===== config.mk =====
export PLATFORM = ihp-sg13g2
export DESIGN_NAME = clock_domain_export_fifo
export DESIGN_NICKNAME = d
export VERILOG_FILES = /design/src/rtl/clock_domain_export_fifo.sv
export SDC_FILE = /design/constraint.sdc
export NUM_CORES = 1
export LEC_CHECK = 0
export BUFFER_PORTS_ARGS = -buffer_cell sg13g2_buf_1
export CAP_MARGIN = 10
export CORE_MARGIN = 30
export CORE_UTILIZATION = 33
export CTS_CLUSTER_DIAMETER = 30
export DETAILED_ROUTE_END_ITERATION = 7
export GPL_TIMING_DRIVEN = 0
export PLACE_DENSITY = 0.55
export SETUP_SLACK_MARGIN = 0.1
export SYNTH_ARGS = -nofsm -noshare
export SYNTH_HDL_FRONTEND = slang
export SYNTH_SLANG_ARGS = --single-unit

===== constraint.sdc =====
create_clock -name clk -period 1.2 [get_ports clk]
set_clock_uncertainty 0.15 [all_clocks]
set_input_delay 0.3 -clock clk [delete_from_list [all_inputs] [get_ports clk]]
set_output_delay 0.3 -clock clk [all_outputs]
set_load 0.05 [all_outputs]

===== src/rtl/clock_domain_export_fifo.sv =====
// Source-side word queue that exports one word at a time to another clock domain
// over a four-phase valid/ack handshake; the returning ack is synchronised locally.
module clock_domain_export_fifo #(
  parameter int SIZE        = 8,
  parameter int DEPTH       = 4,
  parameter int SYNC_STAGES = 2
) (
  input  logic                     clk,
  input  logic                     rst_n,
  input  logic [SIZE-1:0]          data,
  input  logic                     stb,
  output logic                     busy,
  output logic [$clog2(DEPTH):0]   level,
  output logic                     overflow,
  output logic                     idle,
  output logic [SIZE-1:0]          handshake_data,
  output logic                     handshake_valid,
  input  logic                     handshake_ack
);

  localparam int PTR_W = $clog2(DEPTH);
  localparam int LVL_W = PTR_W + 1;

  typedef enum logic [1:0] {
    IDLE,
    WAIT_ACK,
    WAIT_RELEASE
  } state_t;

  state_t                 state_q, state_d;
  logic [PTR_W-1:0]       wr_ptr_q, wr_ptr_d;
  logic [PTR_W-1:0]       rd_ptr_q, rd_ptr_d;
  logic [LVL_W-1:0]       level_q, level_d;
  logic [SIZE-1:0]        hs_data_q, hs_data_d;
  logic                   hs_valid_q, hs_valid_d;
  logic                   overflow_q, overflow_d;
  logic                   armed_q, armed_d;
  logic [SYNC_STAGES-1:0] ack_sync_q, ack_sync_d;
  logic [SIZE-1:0]        mem_q [DEPTH];

  logic ack_s;
  logic push;
  logic pop;

  assign busy            = (level_q == LVL_W'(DEPTH));
  assign level           = level_q;
  assign overflow        = overflow_q;
  assign idle            = (state_q == IDLE) && (level_q == '0);
  assign handshake_data  = hs_data_q;
  assign handshake_valid = hs_valid_q;

  // armed_q is low for the first edge after reset release so a stb there is ignored
  always_comb begin
    ack_sync_d = {ack_sync_q[SYNC_STAGES-2:0], handshake_ack};
    ack_s      = ack_sync_q[SYNC_STAGES-1];
    armed_d    = 1'b1;
    push       = stb && !busy && armed_q;
    pop        = (state_q == IDLE) && (level_q != '0);
    overflow_d = stb && busy && armed_q;
  end

  always_comb begin
    state_d    = state_q;
    hs_valid_d = hs_valid_q;
    hs_data_d  = hs_data_q;
    unique case (state_q)
      IDLE: begin
        if (pop) begin
          hs_data_d  = mem_q[rd_ptr_q];
          hs_valid_d = 1'b1;
          state_d    = WAIT_ACK;
        end
      end
      WAIT_ACK: begin
        if (ack_s) begin
          hs_valid_d = 1'b0;
          state_d    = WAIT_RELEASE;
        end
      end
      WAIT_RELEASE: begin
        if (!ack_s) begin
          state_d = IDLE;
        end
      end
      default: begin
        state_d    = IDLE;
        hs_valid_d = 1'b0;
      end
    endcase
  end

  always_comb begin
    wr_ptr_d = wr_ptr_q;
    rd_ptr_d = rd_ptr_q;
    level_d  = level_q;
    if (push) begin
      wr_ptr_d = wr_ptr_q + PTR_W'(1);
    end
    if (pop) begin
      rd_ptr_d = rd_ptr_q + PTR_W'(1);
    end
    level_d = level_q + LVL_W'(push) - LVL_W'(pop);
  end

  always_ff @(posedge clk or negedge rst_n) begin
    if (!rst_n) begin
      state_q    <= IDLE;
      wr_ptr_q   <= '0;
      rd_ptr_q   <= '0;
      level_q    <= '0;
      hs_data_q  <= '0;
      hs_valid_q <= 1'b0;
      overflow_q <= 1'b0;
      armed_q    <= 1'b0;
      ack_sync_q <= '0;
    end else begin
      state_q    <= state_d;
      wr_ptr_q   <= wr_ptr_d;
      rd_ptr_q   <= rd_ptr_d;
      level_q    <= level_d;
      hs_data_q  <= hs_data_d;
      hs_valid_q <= hs_valid_d;
      overflow_q <= overflow_d;
      armed_q    <= armed_d;
      ack_sync_q <= ack_sync_d;
    end
  end

  // Storage carries no reset; only pointers and level define what is valid
  always_ff @(posedge clk) begin
    if (push) begin
      mem_q[wr_ptr_q] <= data;
    end
  end

endmodule


Word level (Yosys, flattened, before mapping)
Memories as Yosys holds them, arrays and structs flattened. A register that Yosys moved wholly into a read port is not among the register bits.
Cells that the tools add are included.

word-level totals
  logic and storage cells = 43
  output and inout port bits = 15
  flip-flop bits (word level) = 14
  bits of input ports = 12
  RAM bits = 32
  memories kept = 1

cells by class
  bitwise logic cells = 1
  reduce and logical (&&, ||, !) cells = 14
  add/subtract/negate cells = 4
  muxes and demuxes = 9
  eq/ne operators = 6

memory list
  name   words  bits a word  read ports  clocked after Yosys merged registers in  write ports  RTL line  text
  mem_q  4      8            1           1                                        1            39        logic [SIZE-1:0] mem_q [DEPTH];

operators with widths
  cell                                                                   count
  1-bit logical AND                                                      6
  2-bit two-way mux                                                      3
  2-bit != test, second input constant                                   3
  2-bit one-hot mux with 3 select lines                                  1
  3-bit AND reduction                                                    2
  2-bit by 1-bit adder with 2-bit output, second input constant          2
  1-bit two-way mux                                                      4
  3-bit by 1-bit adder with 3-bit output                                 1
  3-bit equality test, second input constant                             1
  3-bit logical NOT                                                      1
  1-bit one-hot mux with 3 select lines                                  1
  3-bit nonzero test                                                     1
  3-bit by 1-bit subtractor with 3-bit output                            1
  2-bit by 1-bit equality test with 1-bit output, second input constant  1
  2-bit equality test, second input constant                             1
  1-bit logical NOT                                                      2
  2-bit logical NOT                                                      1
  2-bit AND reduction                                                    1
  1-bit NOT                                                              1

Depth between registers and ports, before layout
Gate-level depths: netlist (run 1).

  word-level depth = 6
  mapped depth = 6
  depth with buffers taken out = 4

Least setup slack after synthesis (run 1)
Ideal clock, no wire load.

  path kind = register to register
  from = reg level_q[0], in the netlist level[0]
  to = mem mem_q[3][0]
  buffers on the path = 2
  data arrival time = 1.037 ns
  setup slack = -0.109 ns
  period minus slack after synthesis = 1.309 ns
  setup time = 0.122 ns
  data required time = 0.928 ns
  cell stages (with the launch flop) = 7
  cell sequence = dfrbpq_1 -> buf_8 -> nor2_2 -> a21oi_2 -> and3_1 -> buf_8 -> mux2_1

on the way
  longest elaborated chain between the ends = 6

RTL lines
  what                                     RTL line  text
  start, declared                          33        logic [LVL_W-1:0] level_q, level_d;
  start signal, assigned                   120       level_q <= level_d;
  3-bit equality test                      45        assign busy = (level_q == LVL_W'(DEPTH));
  1-bit logical NOT                        57        push = stb && !busy && armed_q;
  1-bit logical AND (2 in series)          57
  1-bit two-way mux                        131       if (push) begin
  1-bit two-way mux (not written as such)  132       mem_q[wr_ptr_q] <= data;
  end, declared                            39

No other way between the ends.

Worst setup path after layout (run 1)
  from = reg level_q[0], in the netlist level[0]
  to = out busy

on the way
  longest elaborated chain between the ends = 1

RTL lines
  what                 RTL line  text
  3-bit equality test  45
  end, declared        12        output logic busy,

No other way between the ends.

==> impl_metrics.ini, run 1 <==
[status]
outcome = finished, violations left
violations = negative setup slack

[drt]
drtPass1Iterations = 4
wire_per_inst_um = 27.7
ant_nets = 0
wirelength_mm = 7.05
vias = 1413
viasPerCell = 5.54
drtIter0Drc = 36
remaining_drc_errors = 0

[sta]
setup_slack_ns = -0.0816
fin_hold_ws_ns = 0.0562
rsz0062_at_grt = true
finalHoldViolations = 0
relSlewSlack = 0.895
fmax_mhz = 780
finalSetupViolCount = 17
slew_violations = 0
fin_crit_sh = 1.07
tightest_slew_ns = 0.262
min_period_ns = 1.28
drv_fanout = 0
fin_tns_setup_ns = -0.229

[floorplan]
dieArea_um2 = 30300
die_y_um = 174
rows = 30
core_um2 = 12900
start_util = 0.333
boundaryPins = 27
n_tap_cell = 0
fp.dieW_um = 174

[cells_and_area]
stdcell_count = 255
n_antenna_cell = 0
final_common_cell = dfrbpq_1
final_cell_mix = dfrbpq_1 (51), mux2_1 (41), tiehi (33), buf_1 (29), buf_2 (15)
nets = 262
seq_area_um2 = 2650
drive_gt1_frac = 0.208
multi_input_comb_area_um2 = 1560
area_growth_syn_to_layout_pct = 24.5
utilization = 0.414
fillers = 774

[pwr]
p_total_uw = 6890
ir_worst_vdd_uv = 13600
p_leak_uw = 0.508
powerDensity_nw_per_um2 = 1290

[setup_path]
critical-path-max-stage-delay_ns = 0.20
worst_setup_path_end_kind = output pin
crit_fanout = 2
cp-start-kind = flip-flop
crit_chain = buf_8 -> buf_16 -> nor2_2 -> and2_2 -> buf_8
cp.required_ns = 0.75
worst_ep_arrival_time_ns = 0.83
slowest_stage = dfrbpq_2
cp_common_cell = buf_8
crit_type = flip-flop to output pin

[synth]
synth_seq_cells = 54
netlist-cell-type-count = 27
synth_warnings = 1
seq_area_frac_synth = 0.616
syn_inst = 160
syn-cell-area_um2 = 4300
synth_area_per_cell_um2 = 26.9

[cts]
clock-sinks = 54
cts_inserted_buffers = 9
cts_tree = built
clkTransAtPathRegs_ns = 0.05
ctsHtreeMaxLevel = 3
cts_root_buf = buf_4
clk_latency_ns = 0.24
cts_buffer_depth = 2

[placement]
finalWeightedCongestion = 0.500
post-dp-hpwl_mm = 4.88
portBuffers = 26
post-place-cells = 227

[global_routing]
grt_start_max_net_pins = 9
grt-ovfl-total = 0
grt_use_total = 0.0326
grt_pass1_wl_mm = 10.7
antenna_found_initial = 0
grt_pass1_vias = 1545

[worst_hold_path]
holdCritPathClass = flip-flop to flip-flop

[job]
cap_viol_max_count = 0
[kinds of logic (layout without fill, tap and decap cells)]
| group | after synthesis | in the layout | synth area share |
|---|---|---|---|
| buf+inv | 8 | 71 | 0.0262 |
| compound gates | 10 | 10 | 0.0224 |
| xor+xnor | 5 | 5 | 0.0169 |
| flops | 54 | 54 | 0.616 |
| simple gates | 32 | 32 | 0.0684 |
| other cells | 1 | 33 | 0.00169 |
| mux | 50 | 50 | 0.249 |
[power breakdown]
part	switching (uW)	internal, uW
Sequential	289	3550
Clock	384	328
Combinational	979	1360
Total	1650	5240
[worst paths after layout]
check	startpoint	end	slack, ns	depth (start not counted)
max	level[0]$_DFF_PN0_	busy	-0.08	5
min	ack_sync_q[0]$_DFF_PN0_	ack_sync_q[1]$_DFF_PN0_	0.06	0
max reg2reg	level[0]$_DFF_PN0_	mem_q[3][5]$_DFFE_PP_	-0.01	8
min reg2reg	ack_sync_q[0]$_DFF_PN0_	ack_sync_q[1]$_DFF_PN0_	0.06	0
max in group asynchronous	rst_n	ack_sync_q[1]$_DFF_PN0_	0.28	3
min in group asynchronous	rst_n	level[2]$_DFF_PN0_	0.33	2
[synth_stat cells (all sizes together)]
master  count  area [um^2]
nand2b      1         9.07
dfrbpq     54         2650
or2         1         9.07
and3        1         12.7
a21oi       6         59.9
mux2       42          764
buf         7          107
nand3b      3         38.1
nand2       6         50.8
xnor2       3         43.5
o21ai       4         36.3
and2        5         45.4
inv         1         5.44
nor3        4         36.3
and4        1         14.5
tiehi       1         7.26
xor2        2         29.0
nor2b       1         9.07
nor2        9         68.9
mux4        8          305
[area by class of cell]
class                           instances  area share
Clock inverter                          2     0.00204
Inverter                                1     0.00102
Buffer                                  7      0.0234
Tie cell                               33      0.0448
Sequential cell                        54       0.496
Timing Repair Buffer                   47       0.110
Clock buffer                           14      0.0312
Multi-Input combinational cell         97       0.292
[routing by layer]
layer	vias to the layer above	wire length (um)	track usage
Metal5	-	0	0
Metal1	777	-	-
Metal4	0	0	0
Metal2	636	3570	0.0729
Metal3	0	3490	0.0587
[state kept, by name (all words and copies together), names as in the netlist]
name             flops
mem_q               32
rd_ptr_q             2
handshake_valid      1
handshake_data       8
state_q              2
overflow             1
armed_q              1
level                3
ack_sync_q           2
wr_ptr_q             2
[worst max-delay path, delay by kind of cell (launching register included)]
kind / cells / cell delay (ns)
buffers and inverters: 3 / 0.24
flip-flops: 1 / 0.20
AND/OR/NAND/NOR: 2 / 0.17
[what timing repair did]
| action | in CTS | in global routing |
|---|---|---|
| setup endpoints to repair | 56 | 47 |
| resized for setup | 38 | 11 |
| setup buffers | 8 | 3 |
| endpoints found under the hold margin | 1 | 0 |
| hold buffers | 1 | 0 |
| pin swaps | 4 | 3 |
[per-stage QoR]
stage	setup slack, ns	instance area (um^2)
4_1_cts	-0.109	5240
3_5_place_dp	-0.208	4790
2_1_floorplan	0.00830	4540
3_3_place_gp	-0.129	4720
6_report	-0.0816	5350
5_1_grt	-0.155	5350
(Power assumes the default switching activity.)
==> run 2: changes to the inputs <==
--- a/config.mk
+++ b/config.mk
@@ -13,3 +13,2 @@
 export DETAILED_ROUTE_END_ITERATION = 7
-export GPL_TIMING_DRIVEN = 0
 export PLACE_DENSITY = 0.55
==> constraint.sdc (replaced) <==
create_clock -name clk -period 1.2 [get_ports clk]
set_clock_uncertainty 0.15 [all_clocks]
set_input_delay 0.12 -clock clk [delete_from_list [all_inputs] [get_ports clk]]
set_output_delay 0.12 -clock clk [all_outputs]
set_load 0.05 [all_outputs]
==> run 2 against run 1 <==
The run now ends clean; sequential share of layout area is 0.92 points higher; die area is the same; clock power rose by 0.6%; combinational power shrank 11%; total power shrank 3.3%; first-iteration DRC count grew 25%; flip-flop and latch count unchanged; largest cell class unchanged.
==> impl_metrics.ini, run 2 (synthesis gave the netlist of run 1 again) <==
[status]
outcome = complete, no violations

[floorplan]
die_y_um = 174
dieArea_um2 = 30300
fp.dieW_um = 174
rows = 30
core_um2 = 12900
start_util = 0.333
n_tap_cell = 0
boundaryPins = 27

[setup_path]
worst_ep_arrival_time_ns = 1.04
rr_worst_depth = 5
crit_type = flip-flop to flip-flop
r2r-end = mem_q[3][4]$_DFFE_PP_
endpoint = mem_q[3][4]$_DFFE_PP_
cp.required_ns = 1.16
crit_fanout = 8
worstReg2RegStart = level[0]$_DFF_PN0_
reg2reg_setup_slack_ns = 0.13
worst_setup_path_end_kind = flip-flop
cp-start-kind = flip-flop
crit_start = level[0]$_DFF_PN0_

[pwr]
ir_worst_vdd_uv = 7770
p_leak_uw = 0.510
powerDensity_nw_per_um2 = 1270
p_total_uw = 6660

[drt]
drtIter0Drc = 45
wirelength_mm = 6.76
wire_per_inst_um = 25.8
drtPass1Iterations = 4
remaining_drc_errors = 0
vias = 1386
ant_nets = 0
viasPerCell = 5.29

[worst_hold_path]
holdPathStages = 0
holdCritPathClass = flip-flop to flip-flop

[sta]
rsz0062_at_grt = true
drv_fanout = 0
finalHoldViolations = 0
slew_violations = 0
fin_tns_setup_ns = 0
relSlewSlack = 0.906
finalSetupViolCount = 0
fmax_mhz = 931
tightest_slew_ns = 0.235
fin_crit_sh = 0.896
min_period_ns = 1.07

[cts]
cts_root_buf = buf_4
clk_latency_ns = 0.23
clock-sinks = 54
cts_buffer_depth = 2
clkTransAtPathRegs_ns = 0.05
cts_tree = built
cts_inserted_buffers = 9
ctsHtreeMaxLevel = 3

[cells_and_area]
top_register = mem_q
final_cell_mix = dfrbpq_1 (49), mux2_1 (41), buf_1 (41), tiehi (33), buf_4 (17)
final_common_cell = dfrbpq_1
design_area_um2 = 5260
n_antenna_cell = 0
drive_gt1_frac = 0.141
nets = 269
largest_register_ffs = 32
seq_area_um2 = 2650
fillers = 769
multi_input_comb_area_um2 = 1550
area_growth_syn_to_layout_pct = 22.3

[placement]
post-dp-hpwl_mm = 4.80
finalWeightedCongestion = 0.499
portBuffers = 26
dpl_cell_area_um2 = 4800

[global_routing]
grt-ovfl-total = 0
grt_pass1_wl_mm = 10.4
grt_pass1_vias = 1522
grt_start_max_net_pins = 9
grt_use_total = 0.0310
antenna_found_initial = 0

[job]
cap_viol_max_count = 0
## run 2: cell count changes in the layout (fill, tap and decap cells not counted), sizes merged
cell / change
dlygate4sd3: +9
buf: -2
## run 2: worst min-delay path by stage
stage                       startpoint                      end  slack, ns
6_report       ack_sync_q[0]$_DFF_PN0_  ack_sync_q[1]$_DFF_PN0_       0.04
5_1_grt        ack_sync_q[0]$_DFF_PN0_  ack_sync_q[1]$_DFF_PN0_       0.05
4_1_cts        ack_sync_q[0]$_DFF_PN0_  ack_sync_q[1]$_DFF_PN0_       0.04
3_5_place_dp   ack_sync_q[0]$_DFF_PN0_  ack_sync_q[1]$_DFF_PN0_       0.04
3_3_place_gp   ack_sync_q[0]$_DFF_PN0_  ack_sync_q[1]$_DFF_PN0_       0.04
2_1_floorplan            handshake_ack  ack_sync_q[0]$_DFF_PN0_      0.002
## run 2: timing repair
| action | in CTS | in global routing |
|---|---|---|
| setup buffers | 3 | 6 |
| hold buffers | 10 | 0 |
| setup endpoints to repair | 17 | 32 |
| gates resized for setup | 6 | 8 |
| endpoints found under the hold margin | 34 | 0 |
| pin swaps | 2 | 2 |
## run 2: metrics by stage
| step | worst slack, ns | hold slack, ns | instances | utilization |
|---|---|---|---|---|
| final | 0.125 | 0.0412 | 262 | 0.407 |
| after global routing | 0.0705 | 0.0464 | 262 | 0.407 |
| after CTS | 0.0667 | 0.0446 | 256 | 0.402 |
| after detailed placement | 0.0878 | 0.0409 | 227 | 0.372 |
| after global placement | 0.0680 | 0.0415 | 227 | 0.372 |
| after floorplan | 0.00830 | 0.00223 | 192 | - |
## run 2: worst max-delay path, stage by stage, from the launching register on
cell and delay (ns):
dfrbpq_2 0.21, nor2_2 0.05, a21oi_2 0.12, and3_1 0.16
buf_8 0.10, mux2_1 0.16
## run 2: where the power goes
group	switching (uW)	internal, uW
sequential	320	3550
clock	388	328
combinational	908	1170
total	1620	5050
## run 2: final cells by class
type / instances / share of cell area
Sequential cell: 54 / 0.505
Multi-Input combinational cell: 97 / 0.294
Timing Repair Buffer: 61 / 0.120
Tie cell: 33 / 0.0456
Clock buffer: 14 / 0.0318
Clock inverter: 2 / 0.00207
Inverter: 1 / 0.00104
## run 2: layer usage
metal | vias up | track usage | routed length [um]
Metal1 | 787 | - | -
Metal3 | 2 | 0.0582 | 3440
Metal4 | 0 | 0 | 3
Metal2 | 597 | 0.0665 | 3320
Metal5 | - | 0 | 0
==> run 3: changes to the inputs <==
CORE_MARGIN = default   (was 30)
==> run 3 against run 2 <==
Via count barely moved; sequential power hardly changed; register-to-register slack about the same; die area fell by 27%; critical endpoint is now idle; largest cell class unchanged.
==> impl_metrics.ini, run 3 (synthesis gave the netlist of run 1 again) <==
[sta]
relSlewSlack = 0.900
tightest_slew_ns = 0.250
finalHoldViolations = 0
rsz0062_at_grt = true
min_period_ns = 1.11
slew_violations = 0
drv_fanout = 0
fin_crit_sh = 0.923
fin_tns_setup_ns = 0
finalSetupViolCount = 0
fmax_mhz = 903

[drt]
drtIter0Drc = 74
ant_nets = 0
drtPass1Iterations = 3
remaining_drc_errors = 0
wire_per_inst_um = 25.1
vias = 1385
viasPerCell = 5.33
wirelength_mm = 6.53

[setup_path]
cp_top_family = simple AND/OR/NAND/NOR gates
worst_setup_path_end_kind = output pin
critical-path-max-stage-delay_ns = 0.20
cp.depth = 3
crit_chain = nor3_2 -> and2_1 -> buf_4
critical_path_buf_inv_count = 1
rr_worst_depth = 5
slowest_stage = dfrbpq_2
crit_fanout = 3
worst_ep_arrival_time_ns = 0.84
crit_type = flip-flop to output pin
cp.required_ns = 0.93
cp-start-kind = flip-flop

[cells_and_area]
final_cell_mix = dfrbpq_1 (51), mux2_1 (41), buf_1 (38), tiehi (33), buf_4 (15)
n_antenna_cell = 0
final_common_cell = dfrbpq_1
nets = 267
design_area_um2 = 5230
largest_register_ffs = 32
area_growth_syn_to_layout_pct = 21.6
drive_gt1_frac = 0.146
top_register = mem_q

[floorplan]
core_um2 = 12500
start_util = 0.345
rows = 29
n_tap_cell = 0
dieArea_um2 = 22200
fp.dieW_um = 149
boundaryPins = 27
die_y_um = 149

[job]
cap_viol_max_count = 0

[cts]
clk_latency_ns = 0.24
clkTransAtPathRegs_ns = 0.05
cts_tree = built
cts_inserted_buffers = 9
clock-sinks = 54
cts_buffer_depth = 2
cts_root_buf = buf_4
ctsHtreeMaxLevel = 3

[global_routing]
antenna_found_initial = 0
grt-ovfl-total = 0
grt_pass1_vias = 1585
grt_use_total = 0.0430
grt_start_max_net_pins = 9
grt_pass1_wl_mm = 10.3

[placement]
dpl_cell_area_um2 = 4780
post-dp-hpwl_mm = 4.57
finalWeightedCongestion = 0.471
portBuffers = 26

[worst_hold_path]
holdPathStages = 3
holdCritPathClass = input port to flip-flop

[pwr]
p_leak_uw = 0.480
powerDensity_nw_per_um2 = 1260
ir_worst_vdd_uv = 11900

[status]
outcome = complete, no violations
## run 3: cell types whose count changed in the layout (fill, tap and decap cells not counted), moves of 2 or more
cell / delta
dfrbpq_2: -2
buf_4: -2
buf_2: +4
buf_1: -3
dfrbpq_1: +2
## run 3: path summary, 6_finish.rpt
check                                        start                       endpoint  slack (ns)
max                             level[0]$_DFF_PN0_                           idle        0.09
min                                            stb             overflow$_DFF_PN0_        0.01
max reg2reg                      armed_q$_DFF_PN0_          mem_q[2][5]$_DFFE_PP_        0.13
min reg2reg                ack_sync_q[0]$_DFF_PN0_        ack_sync_q[1]$_DFF_PN0_        0.05
max in group asynchronous                    rst_n  handshake_data[2]$_DFFE_PN0P_        0.62
min in group asynchronous                    rst_n             level[2]$_DFF_PN0_        0.07
## run 3: area by class of cell
type	instances	area (um^2)
Clock buffer	14	167
Clock inverter	2	10.9
Fill cell	763	7240
Inverter	1	5.44
Multi-Input combinational cell	97	1550
Sequential cell	54	2650
Tie cell	33	240
Timing Repair Buffer	59	602
## run 3: repair_timing
item,4_1_cts,5_1_grt
hold buffers,9,0
setup buffers,3,3
endpoints found under the hold margin,33,0
setup endpoints to repair,35,47
pin swaps,2,1
gates resized for setup,11,7
## run 3: metrics by stage
stage / util / hold WS (ns) / instances / worst slack, ns / power [uW]
final: 0.419 / 0.0142 / 260 / 0.0921 / 6600
after global routing: 0.419 / 0.00321 / 260 / 0.0220 / 6950
after CTS: 0.414 / 0.00174 / 257 / 0.0882 / 6640
after detailed placement: 0.383 / 0.0368 / 229 / 0.0389 / 5840
after global placement: 0.383 / 0.0389 / 229 / 0.0429 / 5820
after floorplan: - / 0.00223 / 192 / 0.00830 / 5410
## run 3: worst min-delay path, stage by stage
cell and delay, ns:
buf_1 0.07, and2_1 0.10, and2_1 0.08
## run 3: routing by layer
metal / vias up / part of all wire / routed length, um / track usage
Metal5: - / 0 / 0 / 0
Metal4: 0 / 0 / 0 / 0
Metal3: 0 / 0.48 / 3140 / 0.0794
Metal2: 598 / 0.52 / 3390 / 0.0936
Metal1: 787 / - / - / -
## run 3: power by group
part / switching [uW] / internal, uW
clock: 392 / 328
combinational: 887 / 1110
sequential: 333 / 3550
total: 1610 / 4980
